[src/rtl/eq_band_scheduler.sv]
// Time-multiplexed schedule for an equalizer bank: one shared MAC walks every tap of every band
// for each accepted sample. Strobes are decoded from the state and gated by ena.
module eq_band_scheduler #(
  parameter int N        = 16,
  parameter int NUM_FIRS = 8,
  parameter int NUM_TAPS = 16,
  localparam int TW = (NUM_TAPS > 1) ? $clog2(NUM_TAPS) : 1,
  localparam int BW = (NUM_FIRS > 1) ? $clog2(NUM_FIRS) : 1,
  localparam int CW = $clog2(NUM_FIRS * NUM_TAPS)
) (
  input  logic                clk,
  input  logic                rst,
  input  logic                ena,
  input  logic                sample_valid,
  input  logic signed [N-1:0] x_in,
  output logic                sample_ready,
  output logic                dl_wr,
  output logic [TW-1:0]       dl_wr_addr,
  output logic signed [N-1:0] dl_wr_data,
  output logic [TW-1:0]       dl_rd_addr,
  output logic [CW-1:0]       coef_addr,
  output logic                mac_clr,
  output logic                mac_en,
  output logic                band_wr,
  output logic [BW-1:0]       band_sel,
  output logic                out_valid,
  output logic                busy,
  output logic                overrun
);

  typedef enum logic [2:0] {IDLE, LOAD, CLEAR, MAC, WRITE, DONE} state_t;

  localparam logic [TW-1:0] TAP_LAST  = TW'(NUM_TAPS - 1);
  localparam logic [BW-1:0] BAND_LAST = BW'(NUM_FIRS - 1);

  state_t              state_q, state_d;
  logic [TW-1:0]       wp_q, wp_d;
  logic [TW-1:0]       base_q, base_d;
  logic [TW-1:0]       tap_q, tap_d;
  logic [BW-1:0]       band_q, band_d;
  logic signed [N-1:0] sample_q, sample_d;
  logic                overrun_q, overrun_d;

  always_ff @(posedge clk or negedge rst) begin
    if (!rst) begin
      state_q   <= IDLE;
      wp_q      <= '0;
      base_q    <= '0;
      tap_q     <= '0;
      band_q    <= '0;
      sample_q  <= '0;
      overrun_q <= 1'b0;
    end else begin
      state_q   <= state_d;
      wp_q      <= wp_d;
      base_q    <= base_d;
      tap_q     <= tap_d;
      band_q    <= band_d;
      sample_q  <= sample_d;
      overrun_q <= overrun_d;
    end
  end

  // With ena low every _d equals its _q and all strobes stay low, so a resume
  // re-enters the interrupted cycle exactly once.
  always_comb begin
    state_d   = state_q;
    wp_d      = wp_q;
    base_d    = base_q;
    tap_d     = tap_q;
    band_d    = band_q;
    sample_d  = sample_q;
    overrun_d = overrun_q;
    dl_wr     = 1'b0;
    mac_clr   = 1'b0;
    mac_en    = 1'b0;
    band_wr   = 1'b0;
    out_valid = 1'b0;
    if (ena) begin
      if (sample_valid && (state_q != IDLE)) overrun_d = 1'b1;
      case (state_q)
        IDLE: begin
          if (sample_valid) begin
            sample_d = x_in;
            state_d  = LOAD;
          end
        end
        LOAD: begin
          dl_wr   = 1'b1;
          base_d  = wp_q;
          wp_d    = wp_q + TW'(1);
          band_d  = '0;
          state_d = CLEAR;
        end
        CLEAR: begin
          mac_clr = 1'b1;
          tap_d   = '0;
          state_d = MAC;
        end
        MAC: begin
          mac_en = 1'b1;
          tap_d  = tap_q + TW'(1);
          if (tap_q == TAP_LAST) state_d = WRITE;
        end
        WRITE: begin
          band_wr = 1'b1;
          if (band_q == BAND_LAST) begin
            state_d = DONE;
          end else begin
            band_d  = band_q + BW'(1);
            state_d = CLEAR;
          end
        end
        DONE: begin
          out_valid = 1'b1;
          state_d   = IDLE;
        end
        default: state_d = IDLE;
      endcase
    end
  end

  // Newest sample sits at base; tap k reads the sample k periods older.
  assign dl_wr_addr   = wp_q;
  assign dl_wr_data   = sample_q;
  assign dl_rd_addr   = base_q - tap_q;
  assign coef_addr    = CW'(band_q) * CW'(NUM_TAPS) + CW'(tap_q);
  assign band_sel     = band_q;
  assign sample_ready = (state_q == IDLE);
  assign busy         = (state_q != IDLE);
  assign overrun      = overrun_q;

endmodule
[config.mk]
export PLATFORM = ihp-sg13g2
export DESIGN_NAME = eq_band_scheduler
export DESIGN_NICKNAME = d
export VERILOG_FILES = /design/src/rtl/eq_band_scheduler.sv
export SDC_FILE = /design/constraint.sdc
export NUM_CORES = 1
export LEC_CHECK = 0
export BUFFER_PORTS_ARGS = -buffer_cell sg13g2_buf_2
export CORE_ASPECT_RATIO = 0.75
export CORE_UTILIZATION = 46
export DETAILED_ROUTE_END_ITERATION = 12
export HOLD_SLACK_MARGIN = 0.02
export PLACE_DENSITY = 0.78
export SYNTH_ARGS = -nofsm -noshare
export SYNTH_HDL_FRONTEND = slang
export SYNTH_SLANG_ARGS = --single-unit
[constraint.sdc]
create_clock -name clk -period 1.19 [get_ports clk]
set_input_delay 0.0595 -clock clk [delete_from_list [all_inputs] [get_ports clk]]
set_output_delay 0.0595 -clock clk [all_outputs]
set_load 0.005 [all_outputs]
==> results of run 1 <==
-- worst register-to-register path, stage by stage, from the launching register on --
cell	delay [ns]
dfrbpq_1	0.25
buf_1	0.14
nand3b_1	0.19
inv_1	0.10
and3_1	0.15
a221oi_1	0.09
-- repair_timing --
action / in CTS / in global routing
hold buffers: 3 / 10
gates resized for setup: 0 / 4
endpoints found under the hold margin: 3 / 10
setup buffers: 0 / 9
endpoints found under the setup margin: 0 / 5
-- sequential cells by signal, summed over array words and instances (netlist names) --
| register | count |
|---|---|
| tap_q | 4 |
| overrun | 1 |
| state_q | 3 |
| band_sel | 3 |
| dl_wr_data | 16 |
| base_q | 4 |
| dl_wr_addr | 4 |
-- metrics by stage --
stage               setup TNS [ns]  setup WS [ns]  utilization  cells  area, um2
floorplan                        0         0.0761            -    160       3130
global placement                 0          0.197        0.573    228       3690
detailed placement               0          0.143        0.573    228       3690
CTS                              0        0.00759        0.605    245       3890
global route               -0.0245        -0.0245        0.643    264       4140
finish                           0         0.0648        0.643    264       4140
-- path summary, 6_finish.rpt --
| check | endpoint | slack [ns] | cells after the start |
|---|---|---|---|
| worst min register to register | overrun | 0.29 | 1 |
| max in group asynchronous | overrun | 0.86 | 2 |
| min in group asynchronous | dl_wr_data[6] | 0.04 | 1 |
| worst max-delay path | out_valid | 0.06 | 5 |
| worst min-delay path | overrun | 0.03 | 3 |
| worst max register to register | band_sel[0] | 0.15 | 5 |
-- power by group through the flow --
| stage | combinational (uW) | clock, uW | sequential [uW] |
|---|---|---|---|
| after detailed placement | 1150 | 0 | 2290 |
| after floorplan | 694 | 0 | 2210 |
| after global placement | 1120 | 0 | 2280 |
| final | 1200 | 571 | 2280 |
| after CTS | 1160 | 585 | 2270 |
| after global routing | 1340 | 641 | 2320 |
-- placed cells by master, fill, tap and decap left out, types with 10 or more instances in the layout --
master / n
o21ai_1: 16
dlygate4sd3_1: 13
buf_4: 10
inv_1: 15
dfrbpq_1: 33
mux2_1: 12
buf_1: 25
buf_2: 62
xnor2_1: 10
-- synthesized netlist by cell type --
| master | n | area, um2 |
|---|---|---|
| dfrbpq_1 | 35 | 1710 |
| o21ai_1 | 16 | 145 |
| mux2_1 | 12 | 218 |
| inv_1 | 10 | 54.4 |
| xnor2_1 | 10 | 145 |
| nand2_1 | 7 | 50.8 |
| nand2b_1 | 7 | 63.5 |
| nor2_1 | 7 | 50.8 |
| buf_1 | 6 | 43.5 |
| mux2_2 | 6 | 120 |
| a21oi_1 | 5 | 45.4 |
| nand3_1 | 5 | 45.4 |
| a21o_1 | 4 | 50.8 |
| nor2b_1 | 4 | 36.3 |
| nor3_1 | 3 | 27.2 |
| a221oi_1 | 2 | 29.0 |
| a22oi_1 | 2 | 21.7 |
| and3_1 | 2 | 25.4 |
| and4_1 | 2 | 29.0 |
| buf_4 | 2 | 29.0 |
| buf_8 | 2 | 47.2 |
| nand3b_1 | 2 | 25.4 |
| and2_1 | 1 | 9.07 |
| buf_2 | 1 | 9.07 |
| inv_2 | 1 | 7.26 |
| nand2b_2 | 1 | 14.5 |
| nand4_1 | 1 | 10.9 |
| nor4_1 | 1 | 10.9 |
| nor4_2 | 1 | 21.8 |
| or3_2 | 1 | 14.5 |
| xor2_1 | 1 | 14.5 |
-- cell families after synthesis --
logic type / after synthesis
DFF: 35
AOI/OAI and AO/OA: 29
buffers and inverters: 22
muxes: 18
xor gates and xnor gates: 11
and+or+nand+nor: 45
-- routing by layer --
metal	part of all wire	global-route usage	vias up
Metal4	0.011	0	0
Metal2	0.55	0.160	626
Metal5	0	0	-
Metal3	0.44	0.102	20
Metal1	-	-	783
-- final cells by class --
class                      count  area share
clock buffer                   9      0.0316
clock inverter                 5     0.00658
inverter                      11      0.0149
multi-input combinational    103       0.297
sequential                    35       0.415
timing repair buffer         101       0.235
==> summary.md, run 1 <==
| Metric | Value |
|---|---|
| Arr. time, crit path | 1.07 ns |
| Total die area | 13900 um2 |
| Post-DP HPWL | 4760 um |
| Max Slew Vio Count | 0 |
| IO Pins | 62 |
| FF+latch count, synth | 35 |
| Sequential area share after synthesis | 0.548 |
| CP dominant cell by count | buf_1 |
| Largest net degree at the start of global routing | 9 |
| Antenna Nets Post-Route | 0 |
| CTS sink count | 35 |
| Sw frac | 0.249 |
| Worst path required time | 1.13 ns |
| Sw Pwr | 1010 uW |
| Min-delay worst type | input port to register |
| Synth Instances | 160 |
| Internal power | 3040 uW |
| Fillers | 320 |
| Drt total wl | 6330 um |
| Area of the multi-input gates | 1230 um2 |
| IO Port Bufs | 61 |
| Worst slew margin | 0.912 |
| Clock latency on the worst-skew pair | 0.22 ns |
| Post-synthesis compound-gate area fraction | 0.0933 |
| Metal2 WL | 3490 um |
| TAP cells | 0 |
| First-pass GRT wire length | 9620 um |
| First drt pass iteration count | 4 |
| Total of max-cap violations | 0 |
| Iter 0 DRT Violations | 83 |
| Largest family of logic cells by synthesized area | simple AND/OR/NAND/NOR gates |
| Max-fanout violation count | 0 |
| CP delay by family, top | buffers and inverters |
| Share of power burned in registers | 0.562 |
| Yosys cell types | 31 |
| Leakage | 0.172 uW |
| Pwr per Cell Area | 979 nW/um2 |
| Clock skew | 0.00589 ns |
| Area delta synth->final | 32.2% |
| Fmax | 889 MHz |
| Hold Slack | 0.0290 ns |
| Hold Startpoint | sample_valid |
| Syn Area/Cell | 19.6 um2 |
| WL Metal3 | 2780 um |
| Register area | 1720 um2 |
| Simple-gate area share of the yosys netlist | 0.139 |
| TritonCTS buffer count | 9 |
| Post-Syn Nets | 180 |
| Gr ovfl total | 0 |
| Root buffer cell | buf_4 |
| Ant. Diodes | 0 |
| Buffers and inverters on the worst path | 3 |
| Largest stage delay, worst path | 0.25 ns |
| Clk slew on worst S/H paths | 0.04 ns |
| R2r startpoint | state_q[1] |
| Critical-path cell list | buf_1 > nand3b_1 > buf_1 > nor2_1 > buf_2 |
| Mapped cell area | 3130 um2 |
| Rows | 18 |
| Number of global-route vias before repair | 1497 |
| Combinational power share | 0.297 |
| Core ar. | 6430 um2 |
| Yosys warns | 1 |
| Vias/cell | 5.41 |
| DRC | 0 |
| Starting density of the core | 0.486 |
| Crit path launch | state_q[1] |
| Critical path peak fanout | 7 |
| Tcrit/Tclk final | 0.946 |
| Fin nets | 281 |
| Routed wl Metal4 | 68 um |
| Worst slew pin tran | 0.221 ns |
| Routed length per instance | 24.0 um |
| Hold Vio Cnt, Final | 0 |
| Mux cell area share after synthesis | 0.108 |
| Min cycle time layout | 1.13 ns |
| Routed vias | 1429 |
| Overall power | 4050 uW |
| CTS tree | done |
| Final setup violation count | 0 |
| Die W | 130 um |
| Tot GR Track Use | 0.0633 |
| Fraction of layout cells with a size suffix above 1 | 0.322 |
| CTS Buffer Depth | 2 |
| Clk network pwr share | 0.141 |
| Setup CP Type | register to output port |
| Routability congestion estimate | 0.524 |
| Die height | 106 um |
| Xor-xnor portion of the synthesized cell area | 0.0510 |
| Startpoint class of the critical path | register |
| CTS H-Tree Depth | 3 |
| CP endpoint kind | output port |
| Crit path max-delay cell type | dfrbpq_1 |
| Initial antenna violation count | 0 |
| VDD IR max | 7.23 mV |
| Outcome | finished, final reports clean |
(Power assumes the default switching activity.)
==> run 2, diff against run 1 <==
Settings changed: RECOVER_POWER set to 25.
==> run 2 against run 1 <==
  * Design area barely moved
  * Largest cell class unchanged
  * Total power barely moved
  * Combinational power barely moved
  * Routed wire length about the same
  * Utilization about the same
==> summary.md, run 2 (same netlist as run 1, synthesis figures left out) <==
| Metric | Value |
|---|---|
| Fmax | 888 MHz (about the same) |
| Clk slew on worst S/H paths | 0.04 ns (about the same) |
| Max-fanout violation count | 0 (unchanged) |
| Arr. time, crit path | 1.07 ns (about the same) |
| Routability congestion estimate | 0.524 (unchanged) |
| CTS H-Tree Depth | 3 (unchanged) |
| Ant. Diodes | 0 (unchanged) |
| Largest net degree at the start of global routing | 9 (unchanged) |
| Die height | 106 um (unchanged) |
| Area delta synth->final | 32.1% (about the same) |
| Final setup violation count | 0 (unchanged) |
| Cell area after layout | 4140 um2 (about the same) |
| Antenna Nets Post-Route | 0 (unchanged) |
| Worst Slack Setup Final | 0.0645 ns (-0.000325 ns) |
| Fin nets | 281 (unchanged) |
| Root buffer cell | buf_4 |
| First-pass GRT wire length | 9620 um (unchanged) |
| Fraction of layout cells with a size suffix above 1 | 0.318 (-0.00379) |
| VDD IR max | 7.23 mV (unchanged) |
| Clock skew | 0.00593 ns (+0.0000428 ns) |
| Register area | 1720 um2 (unchanged) |
| Initial antenna violation count | 0 (unchanged) |
| TAP cells | 0 (unchanged) |
| Startpoint class of the critical path | register |
| Dpl ws | 0.143 ns (unchanged) |
| Tot GR Track Use | 0.0633 (unchanged) |
| Routed vias | 1428 (-0.070%) |
| CP endpoint kind | output port |
| Gr ovfl total | 0 (unchanged) |
| Min cycle time layout | 1.13 ns (+0.000325 ns) |
| Clock latency on the worst-skew pair | 0.22 ns (about the same) |
| Outcome | finished, final reports clean |
| Max Slew Vio Count | 0 (unchanged) |
| DRC | 0 (unchanged) |
| Number of flip-flops in the largest register | 16 (unchanged) |
| Total of max-cap violations | 0 (unchanged) |
| CTS tree | done |
| Pwr per Cell Area | 979 nW/um2 (about the same) |
| IO Port Bufs | 61 (unchanged) |
| Most frequent cells in the layout | buf_2 (61), dfrbpq_1 (33), buf_1 (26) |
| Worst slew margin | 0.912 (about the same) |
| Starting density of the core | 0.486 (unchanged) |
| Fillers | 320 (unchanged) |
| IO Pins | 62 (unchanged) |
| Post-DP HPWL | 4760 um (unchanged) |
| Number of global-route vias before repair | 1497 (unchanged) |
| Vias/cell | 5.41 (about the same) |
| Placed inst area | 3690 um2 (unchanged) |
| Commonest non-fill, non-tap cell in the layout | buf_2 |
| TritonCTS buffer count | 9 (unchanged) |
| Rows | 18 (unchanged) |
| Drt total wl | 6330 um (about the same) |
| Iter 0 DRT Violations | 83 (unchanged) |
| Critical path peak fanout | 7 (unchanged) |
| First drt pass iteration count | 4 (unchanged) |
| Tcrit/Tclk final | 0.946 (about the same) |
| Setup CP Type | register to output port |
| Area of the multi-input gates | 1230 um2 (unchanged) |
| Hold Slack | 0.0290 ns (-0.00000610 ns) |
| Core ar. | 6430 um2 (unchanged) |
| Overall power | 4050 uW (about the same) |
| Worst slew pin tran | 0.221 ns (+0.0000436 ns) |
| Hold Vio Cnt, Final | 0 (unchanged) |
| Total die area | 13900 um2 (unchanged) |
| CTS Buffer Depth | 2 (unchanged) |
| Leakage | 0.172 uW (about the same) |
| CTS sink count | 35 (unchanged) |
| Min-delay worst type | input port to register |
| Routed length per instance | 24.0 um (about the same) |
| Worst path required time | 1.13 ns (about the same) |
| Die W | 130 um (unchanged) |
[run 2: cell type report]
class,instances,area share
Timing Repair Buffer,101,0.234
Clock inverter,5,0.00658
Clock buffer,9,0.0316
Multi-Input combinational cell,103,0.297
Inverter,11,0.0149
Sequential cell,35,0.416
[run 2: power breakdown]
part | total [uW] | internal [uW] | switching (uW)
Combinational | 1200 | 690 | 511
Sequential | 2280 | 2060 | 216
Clock | 571 | 289 | 281
[run 2: per-stage QoR]
stage                     instances  TNS, ns  utilization
after floorplan                 160        0            -
after global placement          228        0        0.573
after detailed placement        228        0        0.573
after CTS                       245        0        0.605
after global routing            264  -0.0245        0.643
final                           264        0        0.643
[run 2: routing by layer]
layer	part of all wire	vias up	GRT usage	wire (um)
Metal1	-	783	-	-
Metal2	0.55	628	0.160	3500
Metal3	0.44	17	0.102	2770
Metal4	0.0098	0	0	62
Metal5	0	-	0	0
[run 2: worst max-delay path: stages (launching register included)]
cell	delay, ns
dfrbpq_1	0.25
buf_1	0.14
nand3b_1	0.19
buf_1	0.11
nor2_1	0.06
buf_2	0.09
[run 2: path summary, 6_finish.rpt]
kind,start,endpoint,slack (ns),cells past startpoint
max,state_q[1],out_valid,0.06,5
max reg2reg,state_q[1],band_sel[0],0.14,5
max in group asynchronous,rst,overrun,0.81,2
min reg2reg,overrun,overrun,0.29,1
min,sample_valid,overrun,0.03,3
min in group asynchronous,rst,dl_wr_data[6],0.09,1
[run 2: timing repair]
action / 4_1_cts / 5_1_grt
gates resized for setup: 0 / 4
hold endpoints to repair: 3 / 10
setup buffers: 0 / 9
setup endpoints to repair: 0 / 5
hold buffers: 3 / 10
==> run 3, diff against run 2 <==
Settings changed: PLACE_DENSITY 0.78 to 0.77.
==> run 3 against run 2 <==
  * Total power is 0.46% lower
  * Sequential power hardly changed
  * Clock power is essentially flat
  * Sequential share of layout area is 0.72 points higher
  * Final cell count down 3.0%
  * Via count fell by 1.8%
  * Highest routed layer unchanged
==> summary.md, run 3 (same netlist as run 1, synthesis figures left out) <==
| Metric | Value |
|---|---|
| Outcome | finished, final reports clean |
| Area of the multi-input gates | 1230 um2 (unchanged) |
| Area delta synth->final | 29.7% |
| RSZ-0062 raised after global routing | true |
| Commonest non-fill, non-tap cell in the layout | buf_2 |
| Buffers and inverters on the worst path | 3 (unchanged) |
| Fillers | 337 (+5.3%) |
| Routed wl Metal4 | 40 um (-35%) |
| Min cycle time layout | 1.11 ns (-0.0129 ns) |
| Dpl ws | 0.118 ns (-0.0252 ns) |
| Arr. time, crit path | 1.05 ns (-0.02 ns) |
| IO Port Bufs | 61 (unchanged) |
| Hold Vio Cnt, Final | 0 (unchanged) |
| Worst hold path endpoint | overrun |
| Critical-path cell list | nand2b_2 > or3_2 > inv_2 > buf_2 > buf_2 |
| Post-DP HPWL | 4660 um (-2.2%) |
| Die height | 106 um (unchanged) |
| DRC | 0 (unchanged) |
| Routability congestion estimate | 0.525 (+0.25%) |
| Worst slew pin tran | 0.301 ns (+0.0799 ns) |
| Max Slew Vio Count | 0 (unchanged) |
| Tcrit/Tclk final | 0.935 (-0.0109) |
| Worst r2r dst | dl_wr_data[0] |
| Leakage | 0.174 uW (+1.3%) |
| Vias/cell | 5.48 (+1.2%) |
| Largest stage delay, worst path | 0.22 ns (-0.03 ns) |
| Utilization after layout | 0.631 (-0.0116) |
| Ant. Diodes | 0 (unchanged) |
| Iter 0 DRT Violations | 65 (-22%) |
| Antenna Nets Post-Route | 0 (unchanged) |
| Register area | 1720 um2 (-0.11%) |
| Die W | 130 um (unchanged) |
| Clock skew | 0.00442 ns (-0.00152 ns) |
| CP delay by family, top | simple AND/OR/NAND/NOR gates |
| R2r startpoint | state_q[2] |
| Initial antenna violation count | 0 (unchanged) |
| Drt total wl | 6200 um (-2.0%) |
| Startpoint class of the critical path | register |
| Number of global-route vias before repair | 1449 (-3.2%) |
| Starting density of the core | 0.486 (unchanged) |
| First-pass GRT wire length | 9390 um (-2.4%) |
| Fin nets | 273 (-2.8%) |
| TritonCTS buffer count | 9 (unchanged) |
| Max-fanout violation count | 0 (unchanged) |
| Largest net degree at the start of global routing | 9 (unchanged) |
| CP endpoint kind | output port |
| CTS sink count | 35 (unchanged) |
| WL Metal3 | 2540 um (-8.5%) |
| Reg2Reg Setup Slack | 0.10 ns (-0.04 ns) |
| Pwr per Cell Area | 992 nW/um2 (+1.4%) |
| Metal2 WL | 3620 um (+3.7%) |
| Clock latency on the worst-skew pair | 0.22 ns (about the same) |
| Worst slew margin | 0.880 (-0.0319) |
| CP dominant cell by count | buf_2 |
| Fraction of layout cells with a size suffix above 1 | 0.324 (+0.00604) |
| Min-delay worst type | input port to register |
| IO Pins | 62 (unchanged) |
| VDD IR max | 12.0 mV (+66%) |
| Routed vias | 1402 (-1.8%) |
| CTS H-Tree Depth | 3 (unchanged) |
| Most frequent cells in the layout | buf_2 (62), dfrbpq_1 (34), buf_1 (19) |
| Worst hold path depth | 3 (unchanged) |
| CTS Buffer Depth | 2 (unchanged) |
| Overall power | 4030 uW (-0.46%) |
| Core ar. | 6430 um2 (unchanged) |
| Crit path max-delay cell type | or3_2 |
| Root buffer cell | buf_4 |
| Number of flip-flops in the largest register | 16 (unchanged) |
| Tot GR Track Use | 0.0615 (-0.00178) |
| Worst Slack Setup Final | 0.0774 ns (+0.0129 ns) |
| Critical path peak fanout | 6 (-1) |
| TAP cells | 0 (unchanged) |
| Total die area | 13900 um2 (unchanged) |
| Total of max-cap violations | 0 (unchanged) |
| First drt pass iteration count | 4 (unchanged) |
| Setup CP Type | register to output port |
| Depth of the worst register-to-register path | 4 (-1) |
| Routed length per instance | 24.2 um (+1.0%) |
| CTS tree | done |
| Setup TNS | 0 ns (unchanged) |
| Hold Startpoint | sample_valid |
| Worst path required time | 1.13 ns (about the same) |
| Gr ovfl total | 0 (unchanged) |
| Fmax | 899 MHz (+1.2%) |
| Final setup violation count | 0 (unchanged) |
| Clk slew on worst S/H paths | 0.04 ns (about the same) |
| Rows | 18 (unchanged) |
-- run 3: cell count changes in the layout (fill, tap and decap cells not counted) --
cell,previous run,this run
dfrbpq_2,2,1
buf_2,61,62
dlygate4sd3_1,13,12
buf_1,26,19
buf_4,10,9
dfrbpq_1,33,34
-- run 3: per-stage QoR --
stage               instance area, um2  hold slack, ns  std cells
floorplan                         3130           0.157        160
global placement                  3670           0.249        226
detailed placement                3670           0.250        226
CTS                               3850          0.0229        241
global route                      4060          0.0215        256
finish                            4060          0.0304        256
-- run 3: where the power goes --
group | total (uW) | internal [uW] | switching (uW)
Sequential | 2280 | 2060 | 219
Combinational | 1180 | 671 | 512
Clock | 568 | 289 | 279
-- run 3: tightest hold or removal path, cell delays in order --
cell and delay (ns):
buf_2 0.07, nand3_1 0.04, nand2b_1 0.05
-- run 3: cell type report --
type | instances | share of cell area
multi-input cells | 103 | 0.303
flip-flops and latches | 35 | 0.423
inverters | 11 | 0.0152
clock inverters | 5 | 0.00670
repair buffers | 93 | 0.221
clock buffers | 9 | 0.0322
-- run 3: worst max-delay path by stage --
stage	startpoint	endpoint	slack (ns)	depth (start not counted)
floorplan	state_q[2]	dl_wr_data[0]	0.08	4
global placement	state_q[2]	dl_wr_data[8]	0.15	4
detailed placement	state_q[2]	dl_wr_data[9]	0.12	4
CTS	state_q[0]	dl_wr	0.01	5
global route	tap_q[0]	dl_rd_addr[3]	-0.003	5
finish	state_q[2]	dl_wr	0.08	5
-- run 3: metal layers --
layer   up-vias  track usage  share of wire
Metal1      765            -              -
Metal2      626        0.163           0.58
Metal3       11       0.0940           0.41
Metal4        0            0         0.0064
Metal5        -            0              0
-- run 3: what timing repair did --
action                     CTS  global route
setup buffers                0             4
hold buffers                 1            11
pin swaps                    0             1
setup endpoints to repair    1             3
hold endpoints to repair     1            11
resized for setup            1             2
